$ cat src/rtl/muldiv_sched.sv
// muldiv_sched: sequencer and HI/LO owner for the multiply/divide op class.
// One op at a time: a timed multi-cycle multiplier (with optional HI/LO
// accumulate) and a 32-step restoring divider. MTHI/MTLO write HI/LO directly.
module muldiv_sched #(
  parameter int MUL_LAT = 3
) (
  input  logic        clk,
  input  logic        resetn,
  input  logic        req_valid,
  output logic        req_ready,
  input  logic [3:0]  req_op,
  input  logic [31:0] req_a,
  input  logic [31:0] req_b,
  input  logic        flush,
  output logic        busy,
  output logic        resp_valid,
  output logic [31:0] resp_data,
  output logic [31:0] hi,
  output logic [31:0] lo
);

  typedef enum logic [2:0] {
    S_IDLE,
    S_MUL,
    S_ACC,
    S_DIV,
    S_DONE
  } state_t;

  localparam logic [4:0] MUL_CNT = 5'(MUL_LAT - 1);

  state_t      state;
  logic [3:0]  op;
  logic [31:0] a;
  logic [31:0] b;
  logic [4:0]  cnt;
  // Product / accumulator result, or {remainder, quotient} while dividing.
  logic [63:0] res;

  logic        is_signed;
  logic        is_acc;
  logic        is_sub;
  logic        is_sdiv;
  logic [63:0] ext_a;
  logic [63:0] ext_b;
  logic [63:0] product;
  logic [31:0] dvs;
  logic [31:0] req_a_mag;
  logic [32:0] div_shift;
  logic        div_fits;
  logic [31:0] div_rem_sub;
  logic [63:0] div_next;
  logic [31:0] quo_fix;
  logic [31:0] rem_fix;

  // Op codes 0..8 are signed exactly when bit 0 is clear (MUL is signed too).
  assign is_signed = ~op[0];
  assign is_acc    = (op == 4'd4) || (op == 4'd5) || (op == 4'd6) || (op == 4'd7);
  assign is_sub    = (op == 4'd6) || (op == 4'd7);
  assign is_sdiv   = (op == 4'd2);

  // The latched operands are stable for MUL_LAT cycles, so this multiply
  // is allowed to be a multicycle path.
  assign ext_a   = is_signed ? {{32{a[31]}}, a} : {32'd0, a};
  assign ext_b   = is_signed ? {{32{b[31]}}, b} : {32'd0, b};
  assign product = ext_a * ext_b;

  // Divider works on magnitudes; the sign fixup is applied at commit.
  assign dvs       = (is_sdiv && b[31]) ? -b : b;
  assign req_a_mag = ((req_op == 4'd2) && req_a[31]) ? -req_a : req_a;

  assign div_shift   = {res[63:32], res[31]};
  assign div_fits    = div_shift >= {1'b0, dvs};
  assign div_rem_sub = div_shift[31:0] - dvs;
  assign div_next    = div_fits ? {div_rem_sub, res[30:0], 1'b1}
                                : {div_shift[31:0], res[30:0], 1'b0};

  assign quo_fix = (is_sdiv && (a[31] ^ b[31])) ? -res[31:0] : res[31:0];
  assign rem_fix = (is_sdiv && a[31]) ? -res[63:32] : res[63:32];

  assign busy       = (state != S_IDLE);
  assign req_ready  = (state == S_IDLE) && !flush;
  assign resp_valid = (state == S_DONE) && !flush;
  assign resp_data  = (resp_valid && (op == 4'd8)) ? res[31:0] : 32'd0;

  // Sequencer: accept, time the multiplier, step the divider, commit HI/LO.
  always_ff @(posedge clk or negedge resetn) begin
    if (!resetn) begin
      state <= S_IDLE;
      op    <= 4'd0;
      a     <= 32'd0;
      b     <= 32'd0;
      cnt   <= 5'd0;
      res   <= 64'd0;
      hi    <= 32'd0;
      lo    <= 32'd0;
    end else begin
      case (state)
        S_IDLE: begin
          if (req_valid && req_ready) begin
            op <= req_op;
            a  <= req_a;
            b  <= req_b;
            case (req_op)
              4'd0, 4'd1, 4'd4, 4'd5, 4'd6, 4'd7, 4'd8: begin
                state <= S_MUL;
                cnt   <= MUL_CNT;
              end
              4'd2, 4'd3: begin
                state <= S_DIV;
                cnt   <= 5'd31;
                res   <= {32'd0, req_a_mag};
              end
              4'd9:    hi <= req_a;
              4'd10:   lo <= req_a;
              default: ;
            endcase
          end
        end
        S_MUL: begin
          if (flush) begin
            state <= S_IDLE;
          end else if (cnt == 5'd0) begin
            res   <= product;
            state <= is_acc ? S_ACC : S_DONE;
          end else begin
            cnt <= cnt - 5'd1;
          end
        end
        S_ACC: begin
          if (flush) begin
            state <= S_IDLE;
          end else begin
            res   <= is_sub ? ({hi, lo} - res) : ({hi, lo} + res);
            state <= S_DONE;
          end
        end
        S_DIV: begin
          if (flush) begin
            state <= S_IDLE;
          end else begin
            res <= div_next;
            if (cnt == 5'd0) begin
              state <= S_DONE;
            end else begin
              cnt <= cnt - 5'd1;
            end
          end
        end
        S_DONE: begin
          state <= S_IDLE;
          if (!flush) begin
            if (op == 4'd2 || op == 4'd3) begin
              hi <= rem_fix;
              lo <= quo_fix;
            end else if (op != 4'd8) begin
              hi <= res[63:32];
              lo <= res[31:0];
            end
          end
        end
        default: state <= S_IDLE;
      endcase
    end
  end

endmodule

$ cat config.mk
export PLATFORM = ihp-sg13g2
export DESIGN_NAME = muldiv_sched
export DESIGN_NICKNAME = d
export VERILOG_FILES = /design/src/rtl/muldiv_sched.sv
export SDC_FILE = /design/constraint.sdc
export NUM_CORES = 2
export LEC_CHECK = 0
export ABC_AREA = 1
export BUFFER_PORTS_ARGS = -buffer_cell sg13g2_buf_2
export CAP_MARGIN = 20
export CORE_MARGIN = 24
export CORE_UTILIZATION = 60
export CTS_CLUSTER_DIAMETER = 80
export DETAILED_ROUTE_END_ITERATION = 10
export GPL_ROUTABILITY_DRIVEN = 1
export GPL_TIMING_DRIVEN = 0
export PLACE_DENSITY_LB_ADDON = 0.2
export SLEW_MARGIN = 20
export SYNTH_ARGS = -nofsm -noshare
export SYNTH_HDL_FRONTEND = slang
export SYNTH_SLANG_ARGS = --single-unit
$ cat constraint.sdc
create_clock -name clk -period 10.23 [get_ports clk]
set_input_delay 0 -clock clk [delete_from_list [all_inputs] [get_ports clk]]
set_output_delay 0 -clock clk [all_outputs]
set_load 0.005 [all_outputs]
* After elaboration in Yosys (flattened, before gate mapping)
Index checks and enable logic that the tools add are counted.
W data, S select, Z words.
** Storage, ports and cells
- Register bits :: 204
- Input bits :: 72
- Output and inout bits :: 99
- Logic and storage cells :: 128
** Operators by class
- Add/subtract/negate cells :: 8
- Multipliers :: 1
- $lt $le $gt $ge :: 1
- Eq/ne operators :: 37
- Multiplexer cells :: 42
- Bitwise operators :: 1
- Reduce and logical (&&, ||, !) cells :: 30
** Operators by type and width (number)
- $mux W64 :: 10
- $mux W32 :: 15
- $pmux W64 S4 :: 1
- $neg A32 Y32 :: 4
- $pmux W32 S2 :: 2
- $add A64 B64 Y64 :: 1
- $mul A64 B64 Y64 :: 1
- $sub A64 B64 Y64 :: 1
- $ge A33 B32 Y1 :: 1
- $eq A4 B3 Y1 const B :: 8
- $sub A32 B32 Y32 :: 1
- $mux W3 :: 7
- $pmux W5 S2 :: 2
- $eq A4 B2 Y1 const B :: 4
- $eq A4 B4 Y1 const B :: 4
- $mux W5 :: 3
- $reduce_and A5 Y1 :: 3
- $ne A2 B2 Y1 const B :: 7
- $pmux W3 S4 :: 1
- $logic_and A1 B1 Y1 :: 8
- $ne A2 B1 Y1 const B :: 4
- $reduce_and A7 Y1 :: 1
- $reduce_or A7 Y1 :: 1
- $eq A3 B2 Y1 const B :: 2
- other kinds (20) :: 28

* Logic depth before layout (Yosys ltp)
- Word-level depth :: 8
- Mapped depth :: 81
- Depth with buffers taken out :: 75

* Worst setup path before layout
No wires, ideal clock.
- Kind :: reg-to-reg
- Start :: register b[3]
- End :: register res[63]
- Library setup time :: 121 ps
- Arrival time :: 4823 ps
- Data required time :: 10109 ps
- Setup slack :: 5286 ps
- Stages on the path, launching flop included :: 53
- Buffers on the path :: 6
- Clock period less this slack :: 4944 ps
- Cells stage by stage :: dfrbpq_1 -> buf_16 -> buf_16 -> buf_16 -> buf_4 -> a22oi_1 -> nand2b_1 -> xnor2_1 -> nand2_1 -> buf_4 -> xor2_1 -> xor2_1 -> xor2_1 -> xor2_1 -> xor2_1 -> xor2_1 -> xor2_1 -> xor2_1 -> [17 not listed] -> nand2_2 -> nand2_2 -> nand2_2 -> nand2_1 -> nand2_2 -> nand2_2 -> nand2_2 -> nand2_2 -> nand2_2 -> nand2_2 -> nand2_2 -> nand2_2 -> nand2_2 -> nand2_2 -> nand2_2 -> nand2b_1 -> nand3_1 -> a21oi_2
** Between the ends
- Cells in the longest elaborated chain, start to end :: 6
- Elaborated cells between the ends (all ways) :: 11
- Those cells by class :: 2 x add/sub; 1 x mul; 1 x order compare; 7 x mux
** RTL lines
- from (decl) :: line 35 : logic [31:0] b;
- from (signal assigned) :: line 103 : b <= req_b;
- branches (longest 5 deep; another with $mul A64 B64 Y64)
- $pmux W64 S4 (*) :: line 98 : case (state)
- to (signal assigned) :: line 112 : res <= {32'd0, req_a_mag};
- to (signal assigned) :: line 134 : res <= is_sub ? ({hi, lo} - res) : ({hi, lo} + res);
- to (signal assigned) :: line 142 : res <= div_next;
- to (decl) :: line 38 : logic [63:0] res;
Mark *: on every way between the ends. The select of a mux whose other input is x is not followed.
A chain may end at the register's enable or synchronous reset.

* Final worst setup path
- Start :: register b[2]
- End :: register res[60]
Same word-level chain as after synthesis.

==> flow_summary.ini <==
[run_status]
status = finished, final reports clean

[synthesis]
synthDistinctLibCells = 37
syn-cell-area_um2 = 133000
synth-seq-cells = 204
syn-num-nets = 12600
synth-seq-area-share_pct = 7.54
yosys_warnings = 1
syn_inst = 12500
syn_area_per_cell_um2 = 10.6

[sta]
min_period_ns = 8.37
setup_violations = 0
tightest_slew_ns = 0.608
hold_viol = 0
slew_violations = 0
drv_fanout = 0
fin_worst_skew_ns = 0.0145
rsz0062_at_grt = no
hold-worst-slack_ns = 0.0614
fmax_ghz = 0.119
finalCritPeriodShare_pct = 81.8
slew_headroom_pct = 75.8
setup-tns-final_ns = 0

[worst_setup_path]
critPathBufInv = 19
timing.critical_path.to_type = flop
slowest_stage = xor2_1
path_max_fanout = 8
worstRegToRegCells = 54
start_kind = flop
cp.arrival_ns = 8.52
max_stage_delay_ns = 0.32
crit_family = buffers and inverters
worst_path_most_repeated_cell = xor2_1
critical_path_required_ns = 10.37
worst-setup-path-type = flop to flop
cp.depth = 54

[grt]
grt_max_degree = 11
grt_overflow_total = 0
antenna_found_initial = 2
grt_pass1_vias = 76200
grt_pass1_wl_um = 579000
track_usage_pct = 19.0

[detailed_routing]
routed_wl_um = 407000
viasPerCell = 6.43
wl_metal2_um = 172000
drtIter0Drc = 7613
drc = 0
dr_wl_metal4_um = 61200
num_vias = 84400
drt-pass1-iter-count = 5
top_layer = Metal5
ant_nets = 0
metal3RoutedLength_um = 169000
wire_per_inst_um = 31.0

[clocking]
clock_path_buffers = 3
clkLatencyLatePin_ns = 0.28
clkTransAtPathRegs_ns = 0.03
h-tree-depth = 3
root_buffer = buf_16
cts.sinks = 204
cts_made_buffers = 38
cts_tree = done
cts_setup_buffers = 0

[layout]
area_growth_pct = 5.19
fillers = 12500
drive_above_1_share_pct = 8.70
fin_nets = 13200
final_cells = 13100
multi_input_area_um2 = 104000
regArea_um2 = 9990

[job]
drv_cap = 0

[die]
die_w_um = 518
ioPinCount = 171
core_area_um2 = 218000
initial_core_util_pct = 60.7
die_h_um = 518
rows = 123
die_area_um2 = 268000
num_tap_cells = 0

[placed_design]
place_inst = 13000
port_buffers = 142
post-dp-hpwl_um = 357000
place.gp.congestion = 0.592

[min_path]
holdPathStages = 3
hp-class = input port to flop
per-stage QoR:
step	setup slack, ns	cell area (µm²)	utilization, %
after detailed placement	2.12	137000	62.5
after global routing	1.41	139000	63.8
after CTS	2.07	139000	63.8
after global placement	3.97	134000	61.3
final	1.86	139000	63.8
after floorplan	5.29	133000	-
routing by layer:
layer | GRT usage, % | vias to the layer above
Metal5 | 0.334 | -
Metal4 | 4.90 | 278
Metal3 | 28.9 | 5638
Metal2 | 43.5 | 38300
Metal1 | - | 40200
area by class of cell:
cell class | count | share of cell area (%)
Multi-Input combinational cell | 10100 | 74.9
Sequential cell | 204 | 7.17
Buffer | 669 | 6.93
Inverter | 1498 | 6.04
Timing Repair Buffer | 566 | 3.42
Clock buffer | 45 | 1.45
Antenna cell | 11 | 0.0429
Clock inverter | 3 | 0.0182
cells in the final DEF, fill, tap and decap left out, types with 276 or more instances in the layout:
cell type,count
nand2_1,1930
xor2_1,1412
inv_1,1401
xnor2_1,1352
nor2_1,1210
a21oi_1,1060
buf_1,644
o21ai_1,540
a21o_1,384
and2_1,366
nand3_1,345
nor2b_1,341
nand2_2,312
buf_2,292
nand2b_1,276
worst paths after layout:
path	from	endpoint	slack (ns)
worst max-delay path	b[2]$_DFFE_PN0P_	res[60]$_DFFE_PN0P_	1.86
worst min-delay path	req_a[26]	hi[26]$_DFFE_PN0P_	0.06
worst max register to register	b[2]$_DFFE_PN0P_	res[60]$_DFFE_PN0P_	1.86
worst min register to register	cnt[1]$_DFFE_PN0P_	cnt[1]$_DFFE_PN0P_	0.32
max in group asynchronous	resetn	res[40]$_DFFE_PN0P_	8.78
min in group asynchronous	resetn	res[61]$_DFFE_PN0P_	0.47
cell families after synthesis:
kind of cell | after synthesis | share of synthesized area (%)
AOI/OAI and AO/OA | 2238 | 16.9
xor gates and xnor gates | 2764 | 30.3
buffers and inverters | 2167 | 13.6
DFF | 204 | 7.54
muxes | 15 | 0.205
and+or+nand+nor | 5104 | 31.5
timing repair:
action	in CTS	in global routing
endpoints found under the hold margin	49	0
resized for setup	0	0
setup endpoints to repair	0	0
hold buffers	45	0
synth_stat cells (all sizes together):
master / count / area share, %
mux2: 15 / 0.21
nand2b: 291 / 2.1
nor2: 1280 / 7.2
nand3b: 33 / 0.32
and2: 366 / 2.5
nand2: 2242 / 13
a21o: 384 / 3.7
inv: 1498 / 6.4
nor3: 103 / 0.74
a22oi: 199 / 1.6
xor2: 1412 / 15
o21ai: 540 / 3.7
xnor2: 1352 / 15
and3: 15 / 0.14
or2: 29 / 0.21
nor4: 19 / 0.16
a221oi: 23 / 0.25
dfrbpq: 204 / 7.5
a21oi: 1092 / 7.6
buf: 669 / 7.3
nand3: 345 / 2.4
nor2b: 349 / 2.4
nand4: 32 / 0.26
flip-flops by register name, indices dropped and copies added, names as in the netlist:
register  cells
a            32
b            32
lo           32
state         3
hi           32
op            4
cnt           5
res          64
tightest hold or removal path: stages:
cell     delay [ns]
buf_1          0.13
a21oi_1        0.10
a22oi_1        0.06
Power is left out: the tool's default activity adds up to more than one toggle a clock period on the data nets, which glitch-free logic cannot reach.
